File: src/rtl/nand_seq_pkg.sv
// Shared types and nand_master command codes for the NAND job sequencer.
package nand_seq_pkg;

  typedef enum logic [1:0] {
    JOB_INIT      = 2'd0,
    JOB_READ_ID   = 2'd1,
    JOB_STATUS    = 2'd2,
    JOB_READ_PAGE = 2'd3
  } job_t;

  typedef enum logic [2:0] {
    S_IDLE,
    S_ISSUE,
    S_SETTLE,
    S_WAIT,
    S_EMIT,
    S_DONE,
    S_DRAIN
  } state_t;

  // Command codes as understood by nand_master's cmd_in port.
  localparam logic [7:0] M_NAND_RESET          = 8'h01;
  localparam logic [7:0] M_NAND_READ_ID        = 8'h03;
  localparam logic [7:0] M_NAND_READ           = 8'h06;
  localparam logic [7:0] MI_GET_STATUS         = 8'h08;
  localparam logic [7:0] MI_CHIP_ENABLE        = 8'h09;
  localparam logic [7:0] MI_RESET_INDEX        = 8'h0D;
  localparam logic [7:0] MI_GET_ID_BYTE        = 8'h0E;
  localparam logic [7:0] MI_GET_DATA_PAGE_BYTE = 8'h10;

endpackage

File: src/rtl/nand_job_rom.sv
// Command table: each job is a short setup series, optionally followed by one
// fetch command that is repeated once per streamed byte.
module nand_job_rom
  import nand_seq_pkg::*;
(
  input  job_t       job_type,
  input  logic [1:0] step,
  output logic [7:0] cmd,
  output logic       is_fetch,
  output logic       is_repeat,
  output logic       is_last_setup
);

  always_comb begin
    cmd           = 8'h00;
    is_fetch      = 1'b0;
    is_repeat     = 1'b0;
    is_last_setup = 1'b0;
    case (job_type)
      JOB_INIT: begin
        if (step == 2'd0) begin
          cmd = MI_CHIP_ENABLE;
        end else begin
          cmd           = M_NAND_RESET;
          is_last_setup = 1'b1;
        end
      end
      JOB_READ_ID: begin
        if (step == 2'd0) begin
          cmd           = M_NAND_READ_ID;
          is_last_setup = 1'b1;
        end else begin
          cmd       = MI_GET_ID_BYTE;
          is_fetch  = 1'b1;
          is_repeat = 1'b1;
        end
      end
      JOB_STATUS: begin
        cmd       = MI_GET_STATUS;
        is_fetch  = 1'b1;
        is_repeat = 1'b1;
      end
      default: begin
        case (step)
          2'd0: cmd = MI_RESET_INDEX;
          2'd1: cmd = M_NAND_READ;
          2'd2: begin
            cmd           = MI_RESET_INDEX;
            is_last_setup = 1'b1;
          end
          default: begin
            cmd       = MI_GET_DATA_PAGE_BYTE;
            is_fetch  = 1'b1;
            is_repeat = 1'b1;
          end
        endcase
      end
    endcase
  end

endmodule

File: src/rtl/nand_job_sequencer.sv
// Expands host jobs into nand_master command series and streams fetched bytes.
// out_valid/out_ready: a byte moves on a rising edge where both are high; out_data/out_last hold while stalled.
module nand_job_sequencer
  import nand_seq_pkg::*;
#(
  parameter int ID_BYTES = 5,
  parameter int LEN_W    = 13,
  parameter int TIMEOUT  = 65535
) (
  input  logic             clk,
  input  logic             reset,
  input  logic             job_valid,
  output logic             job_ready,
  input  logic [1:0]       job_type,
  input  logic [LEN_W-1:0] job_len,
  output logic             out_valid,
  input  logic             out_ready,
  output logic [7:0]       out_data,
  output logic             out_last,
  output logic             done,
  output logic             error,
  output logic [7:0]       m_cmd,
  output logic             m_activate,
  output logic [7:0]       m_data_in,
  input  logic             m_busy,
  input  logic [7:0]       m_data_out,
  output state_t           fsm_state
);

  localparam int TW = $clog2(TIMEOUT + 1);

  state_t           state;
  job_t             type_q;
  job_t             job_in;
  logic [1:0]       step;
  logic [LEN_W-1:0] cnt;
  logic [LEN_W-1:0] total;
  logic [LEN_W-1:0] accept_total;
  logic [TW-1:0]    wait_cnt;
  logic [7:0]       cmd_hold;
  logic [7:0]       rom_cmd;
  logic             rom_fetch;
  logic             rom_repeat;
  logic             rom_last_setup;
  logic             last_rep;
  state_t           adv_state;
  logic [1:0]       adv_step;
  logic [LEN_W-1:0] adv_cnt;

  assign job_in = job_t'(job_type);

  nand_job_rom u_rom (
    .job_type      (type_q),
    .step          (step),
    .cmd           (rom_cmd),
    .is_fetch      (rom_fetch),
    .is_repeat     (rom_repeat),
    .is_last_setup (rom_last_setup)
  );

  // Number of fetch repetitions that follow the setup series.
  always_comb begin
    case (job_in)
      JOB_INIT:    accept_total = '0;
      JOB_READ_ID: accept_total = LEN_W'(ID_BYTES);
      JOB_STATUS:  accept_total = LEN_W'(1);
      default:     accept_total = job_len;
    endcase
  end

  assign last_rep = (cnt == total - LEN_W'(1));

  // Where to go once the current command has fully completed.
  always_comb begin
    adv_state = S_ISSUE;
    adv_step  = step;
    adv_cnt   = cnt;
    if (rom_repeat) begin
      if (last_rep) adv_state = S_DONE;
      else          adv_cnt   = cnt + LEN_W'(1);
    end else if (rom_last_setup && total == '0) begin
      adv_state = S_DONE;
    end else begin
      adv_step = step + 2'd1;
    end
  end

  always_ff @(posedge clk or posedge reset) begin
    if (reset) begin
      state     <= S_DRAIN;
      type_q    <= JOB_INIT;
      step      <= '0;
      cnt       <= '0;
      total     <= '0;
      wait_cnt  <= '0;
      cmd_hold  <= '0;
      out_valid <= 1'b0;
      out_data  <= '0;
      out_last  <= 1'b0;
      done      <= 1'b0;
      error     <= 1'b0;
    end else begin
      done <= 1'b0;
      case (state)
        S_DRAIN: if (!m_busy) state <= S_IDLE;
        S_IDLE: begin
          if (job_valid) begin
            type_q <= job_in;
            total  <= accept_total;
            step   <= '0;
            cnt    <= '0;
            error  <= 1'b0;
            state  <= S_ISSUE;
          end
        end
        S_ISSUE: begin
          cmd_hold <= rom_cmd;
          state    <= S_SETTLE;
        end
        // The master raises busy a cycle after activate, so it is not looked at here.
        S_SETTLE: begin
          wait_cnt <= '0;
          state    <= S_WAIT;
        end
        S_WAIT: begin
          if (!m_busy) begin
            if (rom_fetch) begin
              out_data  <= m_data_out;
              out_valid <= 1'b1;
              out_last  <= last_rep;
              state     <= S_EMIT;
            end else begin
              state <= adv_state;
              step  <= adv_step;
              cnt   <= adv_cnt;
              done  <= (adv_state == S_DONE);
            end
          end else if (wait_cnt == TW'(TIMEOUT - 1)) begin
            error <= 1'b1;
            done  <= 1'b1;
            state <= S_DRAIN;
          end else begin
            wait_cnt <= wait_cnt + TW'(1);
          end
        end
        S_EMIT: begin
          if (out_ready) begin
            out_valid <= 1'b0;
            out_last  <= 1'b0;
            state     <= adv_state;
            step      <= adv_step;
            cnt       <= adv_cnt;
            done      <= (adv_state == S_DONE);
          end
        end
        S_DONE:  state <= S_IDLE;
        default: state <= S_DRAIN;
      endcase
    end
  end

  assign job_ready  = (state == S_IDLE);
  assign m_activate = (state == S_ISSUE);
  assign m_cmd      = (state == S_ISSUE) ? rom_cmd : cmd_hold;
  assign m_data_in  = 8'h00;
  assign fsm_state  = state;

endmodule

File: config.mk
export PLATFORM = asap7
export DESIGN_NAME = nand_job_sequencer
export DESIGN_NICKNAME = d
export VERILOG_FILES = /design/src/rtl/nand_seq_pkg.sv /design/src/rtl/nand_job_rom.sv /design/src/rtl/nand_job_sequencer.sv
export SDC_FILE = /design/constraint.sdc
export NUM_CORES = 1
export LEC_CHECK = 0
export BUFFER_PORTS_ARGS = -buffer_cell BUFx2_ASAP7_75t_R
export CAP_MARGIN = 10
export CORE_MARGIN = 1
export CORE_UTILIZATION = 60
export CORNER = WC
export DETAILED_ROUTE_END_ITERATION = 8
export GPL_TIMING_DRIVEN = 0
export PLACE_DENSITY = 0.79
export SETUP_SLACK_MARGIN = 10.0
export SLEW_MARGIN = 20
export SYNTH_ARGS = -nofsm -noshare
export SYNTH_HDL_FRONTEND = slang
export SYNTH_HIERARCHICAL = 1
export SYNTH_MINIMUM_KEEP_SIZE = 0
export SYNTH_SLANG_ARGS = --single-unit
File: constraint.sdc
# times in ps, capacitances in fF
create_clock -name clk -period 1370 [get_ports clk]
set_input_delay 68.5 -clock clk [delete_from_list [all_inputs] [get_ports clk]]
set_output_delay 68.5 -clock clk [all_outputs]
set_load 1 [all_outputs]
---- Word-level counts from Yosys, hierarchy flattened ----
Index checks and enable logic that the tools add are counted.
word-level totals
  register bits ........................... 69
  latch bits .............................. 0
  bits in writable memories ............... 0
  ROM bits ................................ 0
  input bits .............................. 28
  output and inout bits ................... 33
  word-level logic and storage cells ...... 116
  memories kept ........................... 0
cells by class
  add/sub/neg operators ................... 4
  $mul .................................... 0
  divide/modulo/power cells ............... 0
  magnitude comparators ................... 0
  equal/unequal tests ..................... 25
  shift-type cells ........................ 0
  multiplexer cells ....................... 55
  bitwise logic cells ..................... 1
  reductions and logical operators ........ 19
operator list
  kind                                                                    count
  13-bit two-way mux                                                      6
  13-bit case mux with 3 select lines                                     2
  16-bit two-way mux                                                      2
  16-bit case mux with 2 select lines                                     1
  3-bit two-way mux                                                       9
  8-bit case mux with 3 select lines                                      1
  3-bit case mux with 7 select lines                                      1
  2-bit inequality test (second input constant)                           9
  16-bit by 1-bit adder with 16-bit output (second input constant)        1
  16-bit equality test (second input constant)                            1
  1-bit two-way mux                                                       16
  13-bit by 1-bit adder with 13-bit output (second input constant)        1
  13-bit equality test                                                    1
  13-bit zero test                                                        1
  13-bit by 1-bit subtractor with 13-bit output (second input constant)   1
  3-bit equality test (second input constant)                             4
  2-bit two-way mux                                                       6
  4-bit AND reduction                                                     3
  5-bit case mux with 2 select lines                                      1
  4-bit two-way mux                                                       2
  8-bit two-way mux                                                       1
  1-bit case mux with 2 select lines                                      4
  2-bit by 1-bit equality test with 1-bit output (second input constant)  3
  2-bit equality test (second input constant)                             3
  other kinds (17)                                                        24

---- Longest topological paths before layout ----
Gate-level depths: netlist of run 1.
  word-level depth ........................ 10
  mapped depth ............................ 12
  mapped depth without buffers ............ 11

---- Hierarchy ----
The synthesis of run 1 kept the hierarchy.
by module, submodules not included
  module              times used  cells an instance  area an instance (um^2)  seq. area each (um^2)
  nand_job_sequencer  1           464                62.548                   26.157
  nand_job_rom        1           29                 2.726                    0.000

---- Worst setup path before layout of run 1 ----
Ideal clock, no wire load.
  kind .................................... reg-to-reg
  start ................................... reg step[0]
  end ..................................... reg cnt[2]
  setup time .............................. 33.3 ps
  arrival ................................. 574.2 ps
  data required time ...................... 1336.7 ps
  slack ................................... 762.5 ps
  stages on the path, launching flop included .. 12
  path buffers ............................ 2
  period minus slack after synthesis ...... 607.5 ps
  cell sequence ........................... DFFASRHQNx1 INVx1 NOR2x1 OA21x2 NOR2x1 OR3x1 OR3x1 AOI21x1 BUFx2 AND4x1 AO32x1 BUFx2
between the ends
  longest elaborated chain between the ends .. 8
  elaborated cells on any way between the ends .. 14
  those cells by class .................... eq/ne (3); mux (8); reduce/logical (3)
RTL lines
  what                                                                    RTL line                   text
  start: declaration                                                      nand_job_sequencer.sv:35   logic [1:0] step;
  start signal: assignment                                                nand_job_sequencer.sv:134  step <= adv_step;
  start signal: assignment                                                nand_job_sequencer.sv:151  step <= adv_step;
  2-bit by 1-bit equality test with 1-bit output (tied with other cells)  nand_job_rom.sv:44         case (step)
  3-bit OR reduction (no source line)                                     --
  1-bit two-way mux                                                       nand_job_rom.sv:44
  1-bit case mux with 3 select lines (*)                                  nand_job_rom.sv:19         case (job_type)
  named net rom_fetch                                                     nand_job_sequencer.sv:42   logic rom_fetch;
  13-bit two-way mux                                                      nand_job_sequencer.sv:78   if (rom_repeat) begin
  13-bit two-way mux                                                      nand_job_sequencer.sv:127  if (rom_fetch) begin
  13-bit two-way mux                                                      nand_job_sequencer.sv:126  if (!m_busy) begin
  13-bit case mux with 3 select lines                                     nand_job_sequencer.sv:104  case (state)
  end signal: assignment                                                  nand_job_sequencer.sv:135  cnt <= adv_cnt;
  end signal: assignment                                                  nand_job_sequencer.sv:152  cnt <= adv_cnt;
  end: declaration                                                        nand_job_sequencer.sv:36   logic [LEN_W-1:0] cnt;
The timed path passes the listed nets; every way through them passes the cells marked *. The select of a mux whose other input is x is not followed.
A chain may end at the register's enable or synchronous reset.

---- Final worst setup path of run 1 ----
  start ................................... reg type_q[0]
  end ..................................... reg cnt[2]
between the ends
  longest elaborated chain between the ends .. 6
  elaborated cells on any way between the ends .. 11
  those cells by class .................... eq/ne (3); mux (6); reduce/logical (2)
RTL lines
  what                                         RTL line                   text
  start: declaration                           nand_job_sequencer.sv:33   job_t type_q;
  start signal: assignment                     nand_job_sequencer.sv:108  type_q <= job_in;
  2-bit equality test (tied with other cells)  nand_job_rom.sv:19
  1-bit case mux with 3 select lines (*)       nand_job_rom.sv:19
  named net rom_fetch                          nand_job_sequencer.sv:42
  13-bit two-way mux                           nand_job_sequencer.sv:78
  13-bit two-way mux                           nand_job_sequencer.sv:127
  13-bit two-way mux                           nand_job_sequencer.sv:126
  13-bit case mux with 3 select lines          nand_job_sequencer.sv:104
Marks and branches as above.

==> impl_metrics.py, run 1 <==
metrics = {
    "yosys": {
        "syn_inst": 493,
        "ys_warn_count": 33,
        "synthTopCellsByCount": "DFFASRHQNx1 (69), INVx1 (63), AO21x1 (36), BUFx2 (34), AND3x1 (31)",
        "synth-xor-area-share": 0.0565,
        "yosysSeqAreaShare": 0.401,
        "synth_top_cell_by_area": "DFFASRHQNx1",
        "synth-simple-area-share": 0.271,
        "yosysMostFrequentCell": "DFFASRHQNx1",
        "synth-seq-cells": 69,
        "synth_ff_type": "DFFASRHQNx1",
        "syn_area_per_cell_um2": 0.132,
        "synth_compound_area_frac": 0.176,
        "postSynth.asyncResetShare": 1.00,
        "synth_comb_area_leader": "simple AND/OR/NAND/NOR gates",
        "synth_top_cell_area_share": 0.401,
        "synth_area_leaders": "DFFASRHQNx1 (40%), AO21x1 (4.8%), INVx1 (4.2%)",
        "syn-cell-area_um2": 65.3,
        "synthAdderAreaFrac": 0,
        "synth_cell_types": 37,
    },
    "timing": {
        "drv_slew": 0,
        "slew_headroom": 0.619,
        "tightestPinTransition_ps": 122,
        "fmax_ghz": 1.48,
        "finalCritPeriodShare": 0.494,
        "clock_skew_ps": 11.1,
        "period_needed_ps": 677,
        "setup_tns_ps": 0,
        "rsz0062_at_grt": "false",
        "hold_violations": 0,
        "setup_viol": 0,
    },
    "routing": {
        "vias": 4794,
        "wl_m3_um": 659,
        "drtIter0Drc": 118,
        "first_pass_iters": 3,
        "wl_mm": 1.25,
        "vias_per_cell": 6.63,
        "wl_m4_um": 117,
        "wl_per_cell_um": 1.73,
        "ant_nets": 0,
        "wl_m2_um": 442,
        "drc": 0,
        "routed.top_layer": "M5",
    },
    "floorplanning": {
        "rows": 38,
        "start_util": 0.614,
        "die_area_um2": 155,
        "die_w_um": 12.4,
        "ios": 61,
        "fp.dieH_um": 12.4,
        "core_area_um2": 106,
    },
    "setup_path": {
        "path_max_fanout": 10,
        "worst_ep_arrival_time_ps": 750,
        "path_class": "flop to flop",
        "r2r_cells": 11,
        "r2r-start": "type_q[0]",
        "required_ps": 1443,
        "end_kind": "flop",
        "rr_endpoint": "cnt[2]",
        "worstSetupStartpointType": "flop",
        "rrSetupSlack_ps": 693,
    },
    "power_and_ir_drop": {
        "p_sw_frac": 0.416,
        "p_seq_frac": 0.276,
        "pwr-share-comb": 0.595,
        "p_leak_nw": 804,
        "ir_drop_v": 0.00208,
        "clockPowerShare": 0.129,
        "total_power_mw": 0.227,
        "power_switching_mw": 0.0944,
        "p_int_mw": 0.132,
        "p_per_area_nw_per_um2": 2930,
    },
    "placed_design": {
        "hpwl_um": 973,
        "gp_congestion": 0.545,
        "port_buffers": 52,
        "place_area_um2": 75.3,
    },
    "status": {
        "outcome": "finished clean",
    },
    "cells_and_area": {
        "area_growth_syn_to_layout_pct": 18.5,
        "nNetsFinal": 670,
        "diodes": 0,
        "drive_gt1_frac": 0.343,
        "fillers": 566,
        "stdcell_area_um2": 77.3,
    },
    "clock_tree": {
        "clk_pin_slew_ps": 57,
        "cts_root_buf": "BUFx2",
        "cts-resized-gates": 0,
        "postCtsSetupBuffers": 0,
        "cts_tree": "done",
        "ctsHoldBuffers": 2,
        "cts_max_level": 3,
        "clk-insertion-delay-late_ps": 100,
        "cts_buffers": 9,
        "cts_sinks": 69,
        "cts_buffer_depth": 2,
    },
    "min_path": {
        "holdPathStages": 3,
        "min_to": "total[3]",
        "hold_class": "input pin to flop",
        "holdCritStartpoint": "job_len[3]",
    },
    "global_routing": {
        "grt_remaining_overflow": 0,
        "grt_pass1_wl_mm": 2.06,
        "grt_pass1_vias": 4562,
        "grt_usage": 0.103,
        "grt_max_degree": 29,
    },
    "job": {
        "drv_cap": 0,
    },
}
[critical path, stage by stage (launching register included)]
cell	delay (ps)
DFFASRHQNx1	95
INVx1	57
AND2x4	48
AO21x1	36
NOR2x1	35
OR3x1	56
OR3x1	49
AOI21x1	31
BUFx2	64
AND4x1	96
AO32x1	53
BUFx2	29
[cells in the final DEF (no fill, tap or decap), types with 2 or more instances in the layout]
cell type      n
BUFx2        103
DFFASRHQNx1   69
TIEHIx1       69
INVx1         62
AO21x1        36
AND3x1        31
NOR2x1        25
OR3x1         24
NAND2x1       22
OA21x2        20
AND2x2        20
AND4x1        19
OR4x1         16
OR2x2         14
OAI21x1       14
XNOR2x2       14
OA211x2       13
TIELOx1       11
XOR2x2         9
AOI21x1        9
AOI211x1       5
AO32x1         5
AND5x1         4
OR4x2          4
OR5x1          3
OR2x4          3
INVx4          3
BUFx8          2
BUFx3          2
BUFx6f         2
BUFx10         2
BUFx16f        2
[per-stage QoR]
stage	setup WS, ps	hold WS (ps)	std cells	util
floorplan	763	79.7	570	-
CTS	695	5.02	718	0.724
global placement	712	83.7	698	0.702
finish	693	9.52	723	0.727
global route	669	-0.528	723	0.727
detailed placement	706	88.3	700	0.708
[flip-flops by register name (all words and copies together), names as in the netlist, 2 cells and up]
| name | cells |
|---|---|
| cmd_hold | 8 |
| cnt | 13 |
| fsm_state | 3 |
| out_data | 8 |
| step | 2 |
| total | 13 |
| type_q | 2 |
| wait_cnt | 16 |
[routing by layer]
metal / global-route usage / vias to the layer above
M7: 0 / -
M3: 0.223 / 247
M4: 0.0324 / 35
M1: - / 1889
M5: 0.0237 / 0
M6: 0 / 0
M2: 0.223 / 2623
[cell type report]
| cell class | count | area [µm²] | area share |
|---|---|---|---|
| sequential | 69 | 26.2 | 0.338 |
| buffer | 40 | 3.30 | 0.0426 |
| inverter | 64 | 2.86 | 0.0370 |
| multi-input combinational | 317 | 32.9 | 0.425 |
| clock buffer | 12 | 1.14 | 0.0147 |
| tie | 80 | 3.50 | 0.0452 |
| tap | 76 | 2.22 | 0.0287 |
| timing repair buffer | 61 | 4.94 | 0.0639 |
| clock inverter | 4 | 0.350 | 0.00452 |
[power groups by stage]
stage	Combinational (mW)	Sequential (mW)	Clock (mW)
floorplan	0.111	0.0627	0
global placement	0.132	0.0637	0
detailed placement	0.134	0.0638	0
finish	0.135	0.0626	0.0293
CTS	0.135	0.0626	0.0296
global route	0.143	0.0634	0.0312
[how the worst max path moves through the flow]
stage	endpoint	startpoint	cells after the start
global route	cnt[2]	type_q[0]	11
finish	cnt[2]	type_q[0]	11
global placement	cnt[2]	type_q[0]	11
CTS	cnt[2]	type_q[0]	11
floorplan	cnt[2]	step[0]	11
detailed placement	cnt[2]	type_q[0]	11
[logic make-up (layout without fill, tap and decap cells)]
logic type / Yosys count / count (layout)
AOI/OAI and AO/OA: 106 / 106
other: 3 / 80
and+or+nand+nor: 188 / 188
xor gates and xnor gates: 23 / 23
DFF: 69 / 69
buffers and inverters: 104 / 181
Note: power is estimated with default switching activity, not from simulation.
==> inputs of run 2 (changes only) <==
--- a/config.mk
+++ b/config.mk
@@ -8,11 +8,11 @@
 export BUFFER_PORTS_ARGS = -buffer_cell BUFx2_ASAP7_75t_R
 export CAP_MARGIN = 10
 export CORE_MARGIN = 1
-export CORE_UTILIZATION = 60
+export CORE_UTILIZATION = 53
 export CORNER = WC
 export DETAILED_ROUTE_END_ITERATION = 8
 export GPL_TIMING_DRIVEN = 0
-export PLACE_DENSITY = 0.79
+export PLACE_DENSITY = 0.74
 export SETUP_SLACK_MARGIN = 10.0
 export SLEW_MARGIN = 20
 export SYNTH_ARGS = -nofsm -noshare
==> constraint.sdc (replaced) <==
# times in ps, capacitances in fF
create_clock -name clk -period 610 [get_ports clk]
set_input_delay 30.5 -clock clk [delete_from_list [all_inputs] [get_ports clk]]
set_output_delay 30.5 -clock clk [all_outputs]
set_load 1 [all_outputs]
==> impl_metrics.py, run 2 (same netlist as run 1, synthesis figures left out) <==
metrics = {
    "global_routing": {
        "grt_pass1_vias": 4771,
        "grt_remaining_overflow": 0,
        "grt_use_m3": 0.206,
        "grt_pass1_wl_mm": 2.13,
        "grt_use_m2": 0.209,
        "grt_usage": 0.0958,
        "busiest_layer": "M2",
        "use_m4": 0.0232,
        "grt_max_degree": 32,
    },
    "power_and_ir_drop": {
        "p_int_mw": 0.329,
        "clockPowerShare": 0.143,
        "p_per_area_nw_per_um2": 6700,
        "power_switching_mw": 0.216,
        "ir_drop_v": 0.00460,
        "p_sw_frac": 0.396,
        "pwr-share-comb": 0.603,
        "p_seq_frac": 0.254,
        "p_leak_nw": 880,
    },
    "clock_tree": {
        "cts_root_buf": "BUFx4",
        "cts_max_level": 3,
        "cts_sinks": 69,
        "cts_tree": "done",
        "clk-insertion-delay-late_ps": 91,
        "cts_buffer_depth": 2,
        "clk_pin_slew_ps": 36,
        "cts_buffers": 9,
    },
    "timing": {
        "clock_skew_ps": 6.94,
        "timing.hold.ws_ps": 5.55,
        "hold_violations": 0,
        "drv_slew": 0,
        "rsz0062_at_grt": "false",
        "setup_ws_ps": 25.3,
        "period_needed_ps": 585,
        "setup_tns_ps": 0,
        "tightestPinTransition_ps": 117,
        "fmax_ghz": 1.71,
        "setup_viol": 0,
        "slew_headroom": 0.634,
        "finalCritPeriodShare": 0.959,
    },
    "routing": {
        "drtIter0Drc": 101,
        "vias": 5041,
        "first_pass_iters": 5,
        "vias_per_cell": 6.56,
        "wl_per_cell_um": 1.68,
        "drc": 0,
        "wl_mm": 1.29,
        "ant_nets": 0,
    },
    "floorplanning": {
        "fp.dieH_um": 13.1,
        "start_util": 0.546,
        "ios": 61,
        "rows": 40,
        "core_area_um2": 120,
        "die_area_um2": 172,
        "die_w_um": 13.1,
    },
    "setup_path": {
        "path_depth": 7,
        "path_max_fanout": 6,
        "end_kind": "flop",
        "rr_endpoint": "cnt[11]",
        "r2r-start": "cnt[1]",
        "rrSetupSlack_ps": 25,
        "path_class": "flop to flop",
        "timing.critical_path.to": "cnt[11]",
        "slowest_stage": "DFFASRHQNx1",
        "max_stage_delay_ps": 126,
        "required_ps": 696,
        "r2r_cells": 7,
        "crit_family": "simple AND/OR/NAND/NOR gates",
        "path_buf_inv": 0,
        "path_cells": "OR4x2 -> OR4x2 -> OR3x1 -> OR3x1 -> OR2x4 -> OA211x2 -> AO21x2",
        "critPathLaunch": "cnt[1]",
        "worst_ep_arrival_time_ps": 671,
        "worstSetupStartpointType": "flop",
    },
    "cells_and_area": {
        "largest_register_ffs": 16,
        "area_growth_syn_to_layout_pct": 24.7,
        "final_cell_mix": "BUFx2 (128), DFFASRHQNx1 (69), TIEHIx1 (69), INVx1 (58), AO21x1 (36)",
        "mostFrequentLayoutCell": "BUFx2",
        "top_regs": "wait_cnt (16), cnt (13), total (13)",
        "nNetsFinal": 712,
        "stdcell_area_um2": 81.4,
        "drive_gt1_frac": 0.393,
        "largest_register": "wait_cnt",
        "fin_cells": 769,
        "diodes": 0,
    },
    "placed_design": {
        "gp_congestion": 0.546,
        "place_area_um2": 75.4,
        "placedCellCount": 704,
        "hpwl_um": 931,
        "dp_slack_ps": -43.3,
        "port_buffers": 52,
    },
    "status": {
        "outcome": "finished clean",
    },
    "job": {
        "drv_cap": 0,
    },
    "min_path": {
        "hold_class": "input pin to asynchronous set/reset pin",
    },
}
## run 2: timing repair
| item | 4_1_cts | 5_1_grt |
|---|---|---|
| pin swaps | 1 | 7 |
| setup endpoints to repair | 13 | 12 |
| resized for setup | 6 | 5 |
| hold buffers | 24 | 0 |
| setup buffers | 17 | 11 |
| hold endpoints to repair | 41 | 0 |
## run 2: worst min path at each step
stage,end,slack (ps),from
after floorplan,total[11],57,job_type[1]
after global placement,error,83,error
after detailed placement,total[12],59,reset
after CTS,fsm_state[1],5,m_busy
after global routing,total[5],3,reset
final,total[5],6,reset
## run 2: final cells by class
class / count / area [µm²]
Clock inverter: 2 / 0.160
Sequential cell: 69 / 26.2
Fill cell: 649 / 38.2
Clock buffer: 14 / 1.72
Tap cell: 80 / 2.33
Tie cell: 80 / 3.50
Inverter: 64 / 2.92
Multi-Input combinational cell: 317 / 33.0
Buffer: 37 / 3.28
Timing Repair Buffer: 106 / 8.34
## run 2: per-layer routing
metal	up-vias	routed length, µm
M3	272	679
M5	0	48
M4	62	101
M1	1973	-
M6	0	0
M2	2734	461
M7	-	0
## run 2: per-stage QoR
stage / total power [mW] / utilization
2_1_floorplan: 0.391 / -
3_3_place_gp: 0.438 / 0.626
3_5_place_dp: 0.443 / 0.631
4_1_cts: 0.537 / 0.674
5_1_grt: 0.569 / 0.681
6_report: 0.546 / 0.681
## run 2: worst register-to-register path, stage by stage (launching register included)
cell and delay, ps:
DFFASRHQNx1 126, OR4x2 93, OR4x2 85, OR3x1 64, OR3x1 67, OR2x4 57
OA211x2 49, AO21x2 39
## run 2: power groups by stage
stage | combinational, mW | clock [mW] | sequential, mW
6_report | 0.329 | 0.0780 | 0.139
4_1_cts | 0.319 | 0.0790 | 0.139
3_3_place_gp | 0.294 | 0 | 0.144
3_5_place_dp | 0.300 | 0 | 0.144
5_1_grt | 0.347 | 0.0824 | 0.140
2_1_floorplan | 0.250 | 0 | 0.141
==> inputs of run 3 (changes only) <==
--- a/config.mk
+++ b/config.mk
@@ -13,6 +13,7 @@
 export DETAILED_ROUTE_END_ITERATION = 8
 export GPL_TIMING_DRIVEN = 0
 export PLACE_DENSITY = 0.74
+export RECOVER_POWER = 100
 export SETUP_SLACK_MARGIN = 10.0
 export SLEW_MARGIN = 20
 export SYNTH_ARGS = -nofsm -noshare
==> impl_metrics.py, run 3 (same netlist as run 1, synthesis figures left out) <==
metrics = {
    "setup_path": {
        "timing.critical_path.to": "cnt[0]",
        "critPathLaunch": "total[5]",
        "worst_ep_arrival_time_ps": 651,
        "r2r_cells": 9,
        "r2r-start": "total[5]",
        "path_class": "flop to flop",
        "path_max_fanout": 10,
        "worstSetupStartpointType": "flop",
        "end_kind": "flop",
        "rrSetupSlack_ps": 21,
        "rr_endpoint": "cnt[0]",
        "required_ps": 672,
    },
    "timing": {
        "setup_tns_ps": 0,
        "setup_viol": 0,
        "finalCritPeriodShare": 0.965,
        "clock_skew_ps": 7.35,
        "period_needed_ps": 589,
        "slew_headroom": 0.111,
        "tightestPinTransition_ps": 285,
        "drv_slew": 0,
        "rsz0062_at_grt": "false",
        "hold_violations": 0,
        "fmax_ghz": 1.70,
        "setup_ws_ps": 21.4,
    },
    "global_routing": {
        "grt_pass1_vias": 4771,
        "grt_usage": 0.0958,
        "grt_pass1_wl_mm": 2.13,
        "grt_max_degree": 32,
        "grt_remaining_overflow": 0,
    },
    "routing": {
        "vias_per_cell": 6.55,
        "ant_nets": 0,
        "wl_m4_um": 99,
        "wl_m3_um": 675,
        "drtIter0Drc": 94,
        "first_pass_iters": 4,
        "wl_m2_um": 462,
        "drc": 0,
        "wl_mm": 1.29,
        "wl_per_cell_um": 1.67,
        "vias": 5034,
    },
    "clock_tree": {
        "cts_max_level": 3,
        "cts_tree": "done",
        "clk-insertion-delay-late_ps": 92,
        "cts_sinks": 69,
        "cts_root_buf": "BUFx4",
        "cts_buffers": 9,
        "cts_buffer_depth": 2,
        "clk_pin_slew_ps": 35,
    },
    "power_and_ir_drop": {
        "ir_drop_v": 0.00460,
        "p_per_area_nw_per_um2": 6720,
        "p_leak_nw": 861,
        "total_power_mw": 0.542,
    },
    "placed_design": {
        "gp_congestion": 0.546,
        "hpwl_um": 931,
        "dp_slack_ps": -43.3,
        "placedCellCount": 704,
        "place_area_um2": 75.4,
        "port_buffers": 52,
    },
    "floorplanning": {
        "die_w_um": 13.1,
        "die_area_um2": 172,
        "start_util": 0.546,
        "ios": 61,
        "rows": 40,
        "core_area_um2": 120,
        "fp.dieH_um": 13.1,
    },
    "job": {
        "drv_cap": 0,
    },
    "cells_and_area": {
        "fin_cells": 769,
        "largest_register": "wait_cnt",
        "largest_register_ffs": 16,
        "top_regs": "wait_cnt (16), cnt (13), total (13)",
        "final_cell_mix": "BUFx2 (134), DFFASRHQNx1 (69), TIEHIx1 (69), INVx1 (60), AO21x1 (36)",
        "mostFrequentLayoutCell": "BUFx2",
        "drive_gt1_frac": 0.390,
        "area_growth_syn_to_layout_pct": 23.6,
        "diodes": 0,
        "stdcell_area_um2": 80.7,
        "nNetsFinal": 712,
    },
    "min_path": {
        "hold_class": "input pin to flop",
    },
    "status": {
        "outcome": "finished clean",
    },
}
==> run 3: power breakdown <==
group | leakage (nW) | switching (mW) | internal [mW] | total (mW)
Combinational | 686 | 0.162 | 0.163 | 0.326
Clock | 32.4 | 0.0365 | 0.0413 | 0.0778
Sequential | 142 | 0.0174 | 0.121 | 0.139
==> run 3: final cells by class <==
cell class	instances	area, µm²
repair buffers	106	7.92
tie cells	80	3.50
clock buffers	14	1.72
flip-flops and latches	69	26.2
multi-input cells	317	33.0
plain buffers	37	3.09
fillers	657	38.9
clock inverters	2	0.160
inverters	64	2.86
well taps	80	2.33
==> run 3: critical path, cell delays in order (launching register included) <==
cell and delay, ps:
DFFASRHQNx1 103, BUFx2 39, XNOR2x2 70, AND3x1 35, OR4x1 57, OR5x1 91, NOR2x1 31, BUFx2 55
OA211x2 49, AO21x1 26
==> run 3: per-stage QoR <==
stage	hold slack, ps	util
final	5.42	0.675
after global routing	6.97	0.675
after CTS	4.61	0.674
after detailed placement	58.8	0.631
after global placement	83.0	0.626
after floorplan	57.0	-
==> run 3: how the worst min path moves through the flow <==
stage | startpoint | endpoint | slack [ps] | cells past startpoint
2_1_floorplan | job_type[1] | total[11] | 57 | 2
3_3_place_gp | error | error | 83 | 1
3_5_place_dp | reset | total[12] | 59 | 2
4_1_cts | m_busy | fsm_state[1] | 5 | 4
5_1_grt | m_busy | fsm_state[1] | 7 | 4
6_report | m_busy | fsm_state[1] | 5 | 4
==> run 3: timing repair <==
action	4_1_cts	5_1_grt
hold buffers	24	0
gates resized for setup	6	5
pin swaps	1	7
endpoints found under the hold margin	41	0
endpoints found under the setup margin	13	12
setup buffers	17	11
==> run 3: per-layer routing <==
metal	vias up	part of all wire	GRT usage
M1	1973	-	-
M2	2736	0.36	0.209
M3	267	0.53	0.206
M4	58	0.077	0.0232
M5	0	0.037	0.0298
M6	0	0	0
M7	-	0	0
